### config.mk
export PLATFORM = ihp-sg13g2
export DESIGN_NAME = beep_sequencer
export DESIGN_NICKNAME = d
export VERILOG_FILES = /design/src/rtl/beep_pkg.sv /design/src/rtl/beep_tone_gen.sv /design/src/rtl/beep_sequencer.sv
export SDC_FILE = /design/constraint.sdc
export NUM_CORES = 1
export LEC_CHECK = 0
export BUFFER_PORTS_ARGS = -buffer_cell sg13g2_buf_4
export CAP_MARGIN = 20
export CORE_MARGIN = 18
export CORE_UTILIZATION = 40
export CTS_CLUSTER_DIAMETER = 120
export CTS_CLUSTER_SIZE = 4
export DETAILED_ROUTE_END_ITERATION = 10
export HOLD_SLACK_MARGIN = 0.02
export PLACE_DENSITY = 0.59
export SETUP_SLACK_MARGIN = 0.4
export SLEW_MARGIN = 40
export SYNTH_ARGS = -nofsm -noshare
export SYNTH_HDL_FRONTEND = slang
export SYNTH_SLANG_ARGS = --single-unit
### constraint.sdc
create_clock -name sys_clk -period 2.9 [get_ports sys_clk]
set_input_delay 0.58 -clock sys_clk [delete_from_list [all_inputs] [get_ports sys_clk]]
set_output_delay 0.58 -clock sys_clk [all_outputs]
set_load 0.02 [all_outputs]
### src/rtl/beep_pkg.sv
// Shared types and helpers for the beep sequencer.
package beep_pkg;

  typedef enum logic [1:0] {
    ST_IDLE = 2'd0,
    ST_ON   = 2'd1,
    ST_OFF  = 2'd2,
    ST_GAP  = 2'd3
  } beep_state_e;

  localparam int unsigned GAP_UNITS = 3;

  // Ceiling log2, never below 1 so degenerate sizes still give a legal vector.
  function automatic int unsigned clog2_min1(input int unsigned value);
    int unsigned w;
    w = 1;
    while ((64'(1) << w) < 64'(value)) begin
      w = w + 1;
    end
    return w;
  endfunction

endpackage

### src/rtl/beep_tone_gen.sv
// Square-wave tone source; restart forces the phase high, enable advances it.
module beep_tone_gen
  import beep_pkg::*;
#(
  parameter int unsigned TONE_HALF = 12_500
) (
  input  logic sys_clk,
  input  logic sys_rst_n,
  input  logic enable,
  input  logic restart,
  output logic tone_c
);

  localparam int unsigned TW = clog2_min1(TONE_HALF);

  logic [TW-1:0] cnt_q, cnt_d;
  logic          phase_q, phase_d;

  always_comb begin
    cnt_d   = cnt_q;
    phase_d = phase_q;
    if (restart) begin
      cnt_d   = '0;
      phase_d = 1'b1;
    end else if (enable) begin
      if (cnt_q == TW'(TONE_HALF - 1)) begin
        cnt_d   = '0;
        phase_d = ~phase_q;
      end else begin
        cnt_d = cnt_q + TW'(1);
      end
    end
  end

  // Next-cycle phase, so the caller can register it in step with its state.
  assign tone_c = phase_d;

  always_ff @(posedge sys_clk or negedge sys_rst_n) begin
    if (!sys_rst_n) begin
      cnt_q   <= '0;
      phase_q <= 1'b0;
    end else begin
      cnt_q   <= cnt_d;
      phase_q <= phase_d;
    end
  end

endmodule

### src/rtl/beep_sequencer.sv
// Shared buzzer controller: latches requests, grants by fixed priority and
// plays (id+1) gated tone bursts followed by a silent gap.
module beep_sequencer
  import beep_pkg::*;
#(
  parameter int unsigned NREQ      = 4,
  parameter int unsigned UNIT_CYC  = 5_000_000,
  parameter int unsigned TONE_HALF = 12_500
) (
  input  logic                             sys_clk,
  input  logic                             sys_rst_n,
  input  logic [NREQ-1:0]                  req,
  input  logic                             stop,
  input  logic                             mute,
  output logic                             beep,
  output logic                             busy,
  output logic [clog2_min1(NREQ)-1:0]      grant_id,
  output logic                             done
);

  localparam int unsigned GW = clog2_min1(NREQ);
  localparam int unsigned UW = clog2_min1(GAP_UNITS * UNIT_CYC);

  beep_state_e     state_q, state_d;
  logic [UW-1:0]   unit_q, unit_d;
  logic [GW-1:0]   beeps_q, beeps_d;
  logic [GW-1:0]   grant_q, grant_d;
  logic [NREQ-1:0] pending_q, pending_d;
  logic            beep_q, beep_d;
  logic            busy_q, busy_d;
  logic            done_q, done_d;

  logic [GW-1:0]   win_id_c;
  logic            win_found_c;
  logic [NREQ-1:0] grant_clr_c;
  logic [UW-1:0]   unit_len_m1_c;
  logic            unit_last_c;
  logic            tone_c;

  // Lowest-index pending requester wins.
  always_comb begin
    win_id_c    = '0;
    win_found_c = 1'b0;
    for (int unsigned i = 0; i < NREQ; i++) begin
      if (pending_q[i] && !win_found_c) begin
        win_id_c    = GW'(i);
        win_found_c = 1'b1;
      end
    end
  end

  always_comb begin
    unit_len_m1_c = (state_q == ST_GAP) ? UW'(GAP_UNITS * UNIT_CYC - 1)
                                        : UW'(UNIT_CYC - 1);
    unit_last_c   = (unit_q == unit_len_m1_c);
  end

  // Next-state, pending and output logic.
  always_comb begin
    state_d     = state_q;
    beeps_d     = beeps_q;
    grant_d     = grant_q;
    grant_clr_c = '0;
    done_d      = 1'b0;

    unique case (state_q)
      ST_IDLE: begin
        if (win_found_c) begin
          state_d     = ST_ON;
          grant_d     = win_id_c;
          beeps_d     = win_id_c;
          grant_clr_c = NREQ'(1) << win_id_c;
        end
      end
      ST_ON: begin
        if (unit_last_c) begin
          if (beeps_q != '0) begin
            state_d = ST_OFF;
            beeps_d = beeps_q - GW'(1);
          end else begin
            state_d = ST_GAP;
          end
        end
      end
      ST_OFF: begin
        if (unit_last_c) begin
          state_d = ST_ON;
        end
      end
      ST_GAP: begin
        if (unit_last_c) begin
          state_d = ST_IDLE;
          done_d  = 1'b1;
        end
      end
      default: state_d = ST_IDLE;
    endcase

    // stop overrides everything, including a grant decided this cycle.
    if (stop) begin
      state_d     = ST_IDLE;
      beeps_d     = beeps_q;
      grant_d     = grant_q;
      grant_clr_c = '0;
      done_d      = 1'b0;
    end

    pending_d = stop ? '0 : ((pending_q & ~grant_clr_c) | req);

    if (state_d != state_q || state_q == ST_IDLE) begin
      unit_d = '0;
    end else begin
      unit_d = unit_q + UW'(1);
    end

    beep_d = (state_d == ST_ON) && !mute && tone_c;
    busy_d = (state_d != ST_IDLE);
  end

  beep_tone_gen #(
    .TONE_HALF (TONE_HALF)
  ) u_tone (
    .sys_clk   (sys_clk),
    .sys_rst_n (sys_rst_n),
    .enable    ((state_q == ST_ON) && (state_d == ST_ON)),
    .restart   ((state_q != ST_ON) && (state_d == ST_ON)),
    .tone_c    (tone_c)
  );

  always_ff @(posedge sys_clk or negedge sys_rst_n) begin
    if (!sys_rst_n) begin
      state_q   <= ST_IDLE;
      unit_q    <= '0;
      beeps_q   <= '0;
      grant_q   <= '0;
      pending_q <= '0;
      beep_q    <= 1'b0;
      busy_q    <= 1'b0;
      done_q    <= 1'b0;
    end else begin
      state_q   <= state_d;
      unit_q    <= unit_d;
      beeps_q   <= beeps_d;
      grant_q   <= grant_d;
      pending_q <= pending_d;
      beep_q    <= beep_d;
      busy_q    <= busy_d;
      done_q    <= done_d;
    end
  end

  assign beep     = beep_q;
  assign busy     = busy_q;
  assign grant_id = grant_q;
  assign done     = done_q;

endmodule

# After elaboration in Yosys (flattened, before gate mapping)
# Index checks and enable logic that the tools add are counted.
# word_totals
in_bits,8
elab_cells,82
regBits,52
# classes
shift,1
bitwise,5
muxes,33
n_addsub,3
eq_ne,11
n_reduce_logical,19
# ops
cell,n
two-way mux 24 bit,2
two-way mux 14 bit,3
adder 24 x 1 -> 24 bit (second input constant),1
== test 24 bit,1
two-way mux 2 bit,10
two-way mux 4 bit,4
adder 14 x 1 -> 14 bit (second input constant),1
== test 14 bit (second input constant),1
two-way mux 1 bit,12
one-hot mux 2 bit (4 select lines),1
nonzero test 2 bit,4
logical AND 1 bit,7
inequality test 2 bit (second input constant),3
AND reduction 5 bit,1
bitwise AND 4 bit,1
== test 2 x 1 -> 1 bit (second input constant),2
== test 2 bit (second input constant),2
logical NOT 1 bit,4
inverter 4 bit,1
OR 4 bit,1
one-hot mux 2 bit (2 select lines),1
<< shifter 1 x 2 -> 4 bit (first input constant),1
AND reduction 3 bit,1
logical NOT 2 bit,1
5 further kinds,6

# Longest topological paths before layout
# Gate-level depths: netlist (run 1).
# logic_depth
word_depth,18
mapped_depth,8
depth_no_buf,7

# Hierarchy
# From an unflattened synthesis (run 1), not the netlist that was laid out.
# hier_totals
cells_unflattened,324
hier_area_um2,5285.3
# modules_own_cells
mod,cells_per_inst,area_each_um2,n_inst,seq_area_each_um2
beep_sequencer,216,3607.0,1,1812.6
beep_tone_gen,108,1678.3,1,734.8

# Least setup slack after synthesis (run 1)
# OpenSTA, ideal clock, no wires.
# synth_path
kind,register -> register
startpoint,register unit_q[1]
endpoint,register u_tone.cnt_q[7]
setup_time_ns,0.130
required_time_ns,2.770
path_stages_with_launch,9
path_buffers,1
setup_slack_ns,1.387
t_arrival_ns,1.384
cell_sequence,dfrbpq_1 > and4_1 > and2_1 > nand4_1 > o21ai_1 > nand3_1 > buf_4 > o21ai_1 > a21oi_1
# synth_via
elab_chain_len,7
word_cells_on_any_way,11
# synth_rtl
element,line,text
from (decl),beep_sequencer.sv:25,"logic [UW-1:0] unit_q, unit_d;"
from (signal assigned),beep_sequencer.sv:142,unit_q <= unit_d;
== test 24 bit (*),beep_sequencer.sv:55,unit_last_c = (unit_q == unit_len_m1_c);
two-way mux 2 bit (on tied branches),"beep_sequencer.sv:91, beep_sequencer.sv:76, beep_sequencer.sv:86",
one-hot mux 2 bit (4 select lines) (*),beep_sequencer.sv:66,unique case (state_q)
two-way mux 2 bit (*),beep_sequencer.sv:100,if (stop) begin
== test 2 x 1 -> 1 bit (*),"beep_sequencer.sv:125, beep_sequencer.sv:126",
logical AND 1 bit (on tied branches),"beep_sequencer.sv:126, beep_sequencer.sv:125",
two-way mux 14 bit / nonzero test 2 bit (equally long branches),n/a,
to (signal assigned),beep_tone_gen.sv:43,cnt_q <= cnt_d;
to (decl),beep_tone_gen.sv:16,"logic [TW-1:0] cnt_q, cnt_d;"
# Mark *: on every way between the ends. The rest lies on a longest branch, timed or not.
# A chain may end at the register's enable or synchronous reset.

# Worst setup path in the final report (run 1)
# layout_path
startpoint,register unit_q[1]
endpoint,register u_tone.cnt_q[10]
# The elaborated chain is that of the path after synthesis.

==> results of run 1 <==
per-layer routing:
layer	up-vias	global-route usage [%]	routed length [um]
Metal3	12	8.35	3540
Metal4	0	0	80
Metal2	956	13.4	4120
Metal1	1157	-	-
Metal5	-	0	0
cell usage after synthesis (all sizes together), types with 4 or more instances:
cell type,instances
nor3,11
nand3,13
nor4,10
a21o,6
buf,9
nand4,9
and2,5
nand3b,5
nand2,20
dfrbpq,52
or2,4
o21ai,25
xor2,11
a21oi,19
xnor2,13
nor2,44
nor2b,5
inv,14
nand2b,8
and4,8
flip-flops by register name, indices dropped and copies added, names as in the netlist:
name            count
state_q             2
beep                1
u_tone.phase_q      1
busy                1
pending_q           4
u_tone.cnt_q       14
grant_id            2
done                1
beeps_q             2
unit_q             24
path summary, 6_finish.rpt:
kind / from / endpoint / slack (ns) / depth (start not counted)
setup reg to reg: unit_q[1] / u_tone.cnt_q[10] / 0.85 / 8
max in group asynchronous: sys_rst_n / unit_q[8] / 1.79 / 3
min in group asynchronous: sys_rst_n / u_tone.cnt_q[9] / 0.55 / 1
hold reg to reg: grant_id[1] / grant_id[1] / 0.30 / 2
hold / removal: grant_id[1] / grant_id[1] / 0.30 / 2
setup / recovery: unit_q[1] / u_tone.cnt_q[10] / 0.85 / 8
critical path, cell delays in order (launching register included):
cell and delay [ns]:
dfrbpq_1 0.22, and4_1 0.21, and2_1 0.15, nand4_1 0.24, o21ai_1 0.30, nand3_1 0.36, buf_1 0.21, a21o_1 0.13
a21o_1 0.11
power by group through the flow:
stage | clock [mW] | sequential (mW) | combinational (mW)
2_1_floorplan | 0 | 1.04 | 0.0517
3_3_place_gp | 0 | 1.04 | 0.0976
3_5_place_dp | 0 | 1.04 | 0.0978
4_1_cts | 0.286 | 1.02 | 0.0982
5_1_grt | 0.315 | 1.02 | 0.109
6_report | 0.274 | 1.02 | 0.0963
final cells by class:
cell class | count | area [um^2] | share of cell area, %
multi-input combinational | 227 | 2230 | 42.2
inverter | 14 | 76.2 | 1.44
clock buffer | 9 | 131 | 2.47
timing repair buffer | 27 | 283 | 5.35
clock inverter | 4 | 21.8 | 0.411
sequential | 52 | 2550 | 48.1
kinds of logic (layout without fill, tap and decap cells):
kind of cell / Yosys count / in the layout
XOR/XNOR: 24 / 24
multiplexers: 1 / 1
AND/OR/NAND/NOR: 148 / 148
flip-flops: 52 / 52
buffers and inverters: 23 / 54
AO/OA/AOI/OAI: 54 / 54
==> impl_metrics.tcl, run 1 <==
set metrics [dict create \
    crit_fanout 8 \
    mostFrequentLayoutCells "52 x dfrbpq_1, 44 x nor2_1, 25 x o21ai_1, 21 x buf_4, 20 x nand2_1" \
    drv_fanout 0 \
    antenna_left 0 \
    post-place-cells 320 \
    total_power_mw 1.39 \
    pre_cts_slack_ns 0.862 \
    p_comb_share_pct 6.9 \
    arrival_ns 2.18 \
    hold_path_class "reg -> reg" \
    cts_root_buf "buf_4" \
    clk_pin_slew_ns 0.05 \
    synth_area_um2 4930 \
    cp.required_ns 3.03 \
    fin_nets 339 \
    htreeDepth 3 \
    core_um2 12100 \
    skew_ns 0.00634 \
    hold_slack_ns 0.297 \
    worst_pin_slew_ns 0.331 \
    tap-cell-count 0 \
    synth.top_cells.by_area "dfrbpq_1 52%, nor2_1 6.5%, o21ai_1 4.6%" \
    setup_violations 0 \
    instances_no_fill 333 \
    syn2layout_area_growth_pct 7.36 \
    fp.dieW_um 147 \
    cts_hold_buf 0 \
    synth_cell_types 26 \
    place.gp.congestion 0.485 \
    synth_ff_type "dfrbpq_1" \
    start_util_pct 40.7 \
    drc 0 \
    cts_tree "built" \
    utilization_pct 43.7 \
    critical_path_class "reg -> reg" \
    antenna_found_initial 0 \
    syn_area_per_cell_um2 16.3 \
    wire_per_inst_um 23.2 \
    first_global_vias 2219 \
    route.vias.total 2125 \
    power_frac_seq_pct 73.4 \
    synth_top_area_cell "dfrbpq_1" \
    min_period_ns 2.05 \
    placed_cell_area_um2 5140 \
    viasPerCell 6.38 \
    post-dp-hpwl_um 5750 \
    cts-buffers-inserted 9 \
    synth_top_area_share_pct 51.7 \
    cts.sinks 52 \
    switching_power_uw 231 \
    synth_compound_area_share_pct 10.6 \
    wl_um 7740 \
    grt_max_degree 9 \
    rsz0062_at_grt "no" \
    synthMuxAreaShare_pct 0.368 \
    drt_iter0_markers 138 \
    tns_ns 0 \
    yosysWarnings 1 \
    finalHoldViolCount 0 \
    grt_pass1_wl_um 13100 \
    status "finished clean" \
    diodes 0 \
    globalRouteTotalUtil_pct 5.29 \
    leakage_nw 442 \
    portBuffers 12 \
    max_cap_violations 0 \
    peakVddDrop_uv 4510 \
    p_int_mw 1.16 \
    synth_xor_area_share_pct 7.07 \
    setup_ws_ns 0.854 \
    dieArea_um2 21600 \
    yosys.area_share.simple_pct 27.3 \
    nFillCells 742 \
    die_h_um 147 \
    synthCells 302 \
    clk_latency_ns 0.24 \
    overflow 0 \
    postCtsSetupBuffers 0 \
    slew_violations 0 \
    final_common_cell "dfrbpq_1" \
    max_freq_mhz 489 \
    rows 29 \
    relSlewSlack_pct 86.8 \
    drive_above_1_share_pct 6.31 \
    timing.final.crit_share_pct 70.5 \
    clock_path_buffers 2 \
    switching_share_pct 16.6 \
    clockPowerShare_pct 19.7 \
    pin_count 13 \
    end_kind "flip-flop" \
    critPathLaunchType "flip-flop" \
    dr.pass1.iters 4 \
    synth_comb_area_leader "simple AND/OR/NAND/NOR gates" \
    ys_seq_area_share_pct 51.7 \
    cts_resized 0 \
    synth-seq-cells 52 \
    synth_nets 310 \
    power.density_nw_per_um2 263 \
    fin_area_um2 5290 \
]
Power figures use the tool's default switching activity.
==> run 2: changes to the inputs <==
- ABC_AREA: not set -> 1
- clock period: 2.9 -> 1.97 ns (I/O delays scaled with it)
==> run 2 against run 1 <==
Compared with the run above:
- register-to-register slack worse by 0.75 ns
- wire length up 25%
- clock power up 48%
- clock skew about the same
- final cell count up 44%
- critical endpoint is now unit_q[5]
- largest cell class unchanged
- highest routed layer is now Metal5
==> impl_metrics.tcl, run 2 <==
set metrics [dict create \
    wl_metal3_um 3830 \
    place.gp.congestion 0.448 \
    wire_per_inst_um 20.2 \
    clk_latency_ns 0.23 \
    pin_count 13 \
    synth-seq-cells 52 \
    first_global_vias 2543 \
    end_kind "flip-flop" \
    syn_area_per_cell_um2 14.1 \
    pre_cts_slack_ns 0.204 \
    synth_top_area_cell "dfrbpq_1" \
    die_h_um 148 \
    fin_nets 485 \
    relSlewSlack_pct 88.5 \
    drv_fanout 0 \
    clk_pin_slew_ns 0.05 \
    nFillCells 704 \
    cp_cell_sequence "nand3_1 -> nor3_2 -> buf_1 -> buf_1 -> buf_1 -> buf_1 -> buf_1 -> buf_1 -> buf_1 -> buf_1 -> buf_2 -> buf_1 -> buf_1 -> buf_1 -> buf_2 -> buf_1 -> buf_2 -> nor2_2 -> nor3_2" \
    cpPeakStageDelay_ns 0.20 \
    wl_um 9660 \
    cts_root_buf "buf_4" \
    largestRegisters "unit_q: 24 flops, u_tone.cnt_q: 14 flops, pending_q: 4 flops" \
    final_common_cell "buf_1" \
    largest_reg_flops 24 \
    min_period_ns 1.86 \
    critical_path_class "reg -> reg" \
    worst_pin_slew_ns 0.287 \
    ys_seq_area_share_pct 51.1 \
    cp.required_ns 2.08 \
    cts.sinks 52 \
    synth_area_um2 4990 \
    crit_fanout 3 \
    cts_hold_buf 0 \
    synthCells 354 \
    status "finished clean" \
    multi_input_area_um2 2320 \
    crit_slowest_cell "dfrbpq_2" \
    core_um2 12200 \
    rsz0062_at_grt "yes" \
    skew_ns 0.00613 \
    leakage_nw 390 \
    max_cap_violations 0 \
    netlist_top_cells_count "67 x nor2_1, 58 x nand2_1, 54 x inv_1" \
    mostFrequentLayoutCells "80 x buf_1, 56 x nor2_1, 54 x inv_1, 52 x nand2_1, 45 x dfrbpq_1" \
    yosysWarnings 1 \
    syn2layout_area_growth_pct 28.6 \
    rr_worst_depth 19 \
    finalHoldViolCount 0 \
    power.density_nw_per_um2 343 \
    synth_cell_types 29 \
    grt_max_degree 9 \
    setup_ws_ns 0.106 \
    seq_area_um2 2560 \
    start_util_pct 40.9 \
    dr.pass1.iters 4 \
    synth_nets 362 \
    overflow 0 \
    portBuffers 12 \
    synth.top_cells.by_area "dfrbpq_1 51%, nor2_1 9.7%, nand2_1 8.4%" \
    antenna_left 0 \
    route.vias.total 2620 \
    critPathLaunchType "flip-flop" \
    tns_ns 0 \
    cts-buffers-inserted 9 \
    post-place-cells 380 \
    critical_path.startpoint "unit_q[2]" \
    cts_tree "built" \
    viasPerCell 5.47 \
    slew_violations 0 \
    globalRouteTotalUtil_pct 5.91 \
    timing.final.crit_share_pct 94.6 \
    dieArea_um2 21800 \
    cpMostUsedCell "buf_1" \
    hold_start "u_tone.cnt_q[13]" \
    arrival_ns 1.97 \
    wl_metal4_um 438 \
    max_freq_mhz 537 \
    antenna_found_initial 0 \
    r2r_start "unit_q[2]" \
    drc 0 \
    hold_path_class "reg -> reg" \
    rows 29 \
    tap-cell-count 0 \
    diodes 0 \
    placed_cell_area_um2 5260 \
    synth_ff_type "dfrbpq_1" \
    clock_path_buffers 2 \
    utilization_pct 52.6 \
    fin_area_um2 6420 \
    setup_violations 0 \
    synth_top_area_share_pct 51.1 \
    instances_no_fill 479 \
    drt_iter0_markers 161 \
    min_delay_path_depth 2 \
    regMostFlops "unit_q" \
    fp.dieW_um 148 \
    peakVddDrop_uv 7630 \
    drt-metal2-wl_um 5350 \
    grt_pass1_wl_um 15000 \
    synth_most_common_cell "nor2_1" \
    post-dp-hpwl_um 5940 \
    drive_above_1_share_pct 21.9 \
    htreeDepth 3 \
]
[run 2: changes by cell type after synthesis, moves of 4 or more]
cell / delta
xor2_1: -11
a21o_1: -5
and2_1: -4
nor3_1: +17
nor4_1: -8
buf_1: -7
xnor2_1: -9
inv_1: +40
and4_1: -8
nor2_1: +23
o21ai_1: -11
or2_1: -4
nand2_1: +38
nand2b_1: -4
[run 2: metal layers]
layer   global-route usage, %  share of wire, %
Metal2                   15.9                55
Metal3                   8.50                40
Metal4                  0.191               4.5
Metal5                      0              0.38
[run 2: cell type report]
cell class	instances	share of cell area (%)
Sequential cell	52	39.9
Multi-Input combinational cell	244	36.2
Timing Repair Buffer	115	16.6
Inverter	55	4.98
Clock buffer	9	2.04
Clock inverter	4	0.339
[run 2: metrics by stage]
step / total power, mW / hold slack [ns]
after floorplan: 1.66 / 0.257
final: 2.20 / 0.291
after global placement: 1.74 / 0.271
after CTS: 2.18 / 0.290
after global routing: 2.29 / 0.280
after detailed placement: 1.75 / 0.280
[run 2: what timing repair did]
action,in CTS,in global routing
setup buffers,63,23
pin swaps,14,20
resized for setup,24,54
endpoints found under the setup margin,37,40
[run 2: cells by family after synthesis]
group                  count (synthesis)  share of synthesized area, %
AO/OA/AOI/OAI                         37                          7.02
XOR/XNOR                               4                          1.16
buffers and inverters                 58                          6.65
flip-flops                            52                          51.1
multiplexers                           1                         0.364
AND/OR/NAND/NOR                      202                          33.7
[run 2: critical path: cells and delay by family (launching register included)]
kind,cells,cell delay (ns)
buffers and inverters,15,1.14
and+or+nand+nor,4,0.40
DFF,1,0.20
[run 2: where the power goes]
group          internal, mW  total (mW)  switching, mW
Clock                 0.175       0.405          0.230
Sequential             1.51        1.54         0.0291
Combinational         0.118       0.256          0.138
[run 2: path summary, 6_finish.rpt]
| kind | slack, ns | endpoint |
|---|---|---|
| max | 0.11 | unit_q[5] |
| min | 0.29 | u_tone.cnt_q[13] |
| max reg2reg | 0.11 | unit_q[5] |
| min reg2reg | 0.29 | u_tone.cnt_q[13] |
| max in group asynchronous | 1.10 | unit_q[0] |
| min in group asynchronous | 0.33 | u_tone.cnt_q[8] |
==> run 3: changes to the inputs <==
- PLACE_DENSITY: 0.59 -> 0.54
==> run 3 against run 2 <==
Compared with the run above:
- global-route usage grew 0.58 points
- register-to-register slack is essentially flat
- sequential power is essentially flat
- maximum frequency grew 0.54%
- combinational power grew 6%
- non-clock buffer count grew 33
- largest power group unchanged
==> impl_metrics.tcl, run 3 (synthesis gave the netlist of run 2 again) <==
set metrics [dict create \
    status "finished clean" \
    critical_path_class "reg -> reg" \
    max_cap_violations 0 \
    finalHoldViolCount 0 \
    overflow 0 \
    cp_num_buf_inv 19 \
    crit_fanout 2 \
    cp.required_ns 2.08 \
    r2r_start "unit_q[1]" \
    worst_pin_slew_ns 0.232 \
    wl_metal3_um 4150 \
    antenna_left 0 \
    htreeDepth 3 \
    clk_pin_slew_ns 0.05 \
    tap-cell-count 0 \
    slew_violations 0 \
    diodes 0 \
    largest_reg_flops 24 \
    grt_max_degree 9 \
    power.density_nw_per_um2 330 \
    max_freq_mhz 539 \
    critPathLaunchType "flip-flop" \
    final_common_cell "buf_1" \
    fp.dieW_um 148 \
    route.vias.total 2819 \
    core_um2 12200 \
    mostFrequentLayoutCells "105 x buf_1, 52 x inv_1, 51 x nor2_1, 47 x dfrbpq_1, 46 x nand2_1" \
    skew_ns 0.00669 \
    portBuffers 12 \
    timing.final.crit_share_pct 94.1 \
    path_delay_family "buffers and inverters" \
    cts_hold_buf 0 \
    pin_count 13 \
    drv_fanout 0 \
    multi_input_area_um2 2380 \
    dr.max_layer_used "Metal4" \
    cpMostUsedCell "buf_1" \
    nFillCells 707 \
    seq_area_um2 2560 \
    drt-metal2-wl_um 5990 \
    syn2layout_area_growth_pct 34.9 \
    wl_um 10500 \
    cts.sinks 52 \
    leakage_nw 369 \
    cpPeakStageDelay_ns 0.19 \
    first_global_vias 2781 \
    min_period_ns 1.85 \
    cts-buffers-inserted 9 \
    crit_slowest_cell "dfrbpq_1" \
    min_delay_path_depth 2 \
    fin_area_um2 6730 \
    cp_cell_sequence "nand3_1 -> buf_1 -> buf_1 -> buf_1 -> buf_1 -> buf_1 -> buf_1 -> buf_1 -> buf_2 -> buf_1 -> buf_1 -> buf_1 -> buf_2 -> buf_1 -> buf_1 -> buf_1 -> buf_1 -> buf_1 -> buf_2 -> inv_4 -> nor2_2 -> nor3_2" \
    rr_worst_depth 22 \
    hold_slack_ns 0.307 \
    place.gp.congestion 0.445 \
    globalRouteTotalUtil_pct 6.48 \
    clk_latency_ns 0.24 \
    timing.rr.end "unit_q[3]" \
    post-dp-hpwl_um 6130 \
    die_h_um 148 \
    tns_ns 0 \
    placed_cell_area_um2 5260 \
    hold_start "grant_id[1]" \
    drive_above_1_share_pct 25.0 \
    regToRegSetupSlack_ns 0.12 \
    start_util_pct 40.9 \
    drc 0 \
    wl_metal4_um 320 \
    arrival_ns 1.96 \
    post-place-cells 380 \
    fin_nets 518 \
    cts_root_buf "buf_4" \
    clock_path_buffers 2 \
    instances_no_fill 512 \
    dr.pass1.iters 4 \
    end_kind "flip-flop" \
    setup_violations 0 \
    peakVddDrop_uv 3040 \
    antenna_found_initial 0 \
    wire_per_inst_um 20.4 \
    regMostFlops "unit_q" \
    relSlewSlack_pct 90.7 \
    hold_end "grant_id[1]" \
    rsz0062_at_grt "yes" \
    hold_path_class "reg -> reg" \
    cts_tree "built" \
    dieArea_um2 21800 \
    total_power_mw 2.22 \
    largestRegisters "unit_q: 24 flops, u_tone.cnt_q: 14 flops, pending_q: 4 flops" \
    rows 29 \
    grt_pass1_wl_um 16100 \
    viasPerCell 5.51 \
    drt_iter0_markers 126 \
]
[run 3: layer usage]
layer	GRT usage, %	vias up
Metal2	17.3	1271
Metal1	-	1492
Metal4	0.170	0
Metal3	9.42	56
Metal5	0	-
[run 3: repair_timing]
item / CTS / global route
setup buffers: 95 / 24
gates resized for setup: 38 / 60
pin swaps: 23 / 21
endpoints found under the setup margin: 40 / 43
[run 3: area by class of cell]
cell class / instances / area share, %
clock buffers: 9 / 1.94
clock inverters: 4 / 0.323
inverters: 55 / 4.80
multi-input cells: 244 / 35.4
flip-flops and latches: 52 / 38.0
repair buffers: 148 / 19.5
[run 3: how the worst max path moves through the flow]
| stage | from | endpoint | slack, ns | cells after the start |
|---|---|---|---|---|
| 6_report | unit_q[1] | unit_q[3] | 0.12 | 22 |
| 5_1_grt | unit_q[1] | unit_q[3] | 0.03 | 22 |
| 4_1_cts | unit_q[2] | unit_q[5] | 0.32 | 20 |
| 3_5_place_dp | unit_q[0] | u_tone.cnt_q[11] | 0.09 | 12 |
| 3_3_place_gp | unit_q[0] | u_tone.cnt_q[11] | 0.14 | 12 |
| 2_1_floorplan | unit_q[0] | unit_q[20] | 0.49 | 9 |
[run 3: metrics by stage]
step                util, %  setup slack, ns
floorplan                 -            0.489
global placement       43.1            0.137
detailed placement     43.1           0.0907
CTS                    51.3            0.319
global route           55.1           0.0312
finish                 55.1            0.116
[run 3: tightest hold or removal path, delay by kind of cell (launching register included)]
family         cells  cell delay (ns)
AO/OA/AOI/OAI      2             0.08
flip-flops         1             0.19
[run 3: where the power goes]
part	internal (mW)	total (mW)	switching (mW)
clock network	0.175	0.411	0.236
registers	1.51	1.54	0.0296
logic	0.123	0.271	0.148
total	1.81	2.22	0.413
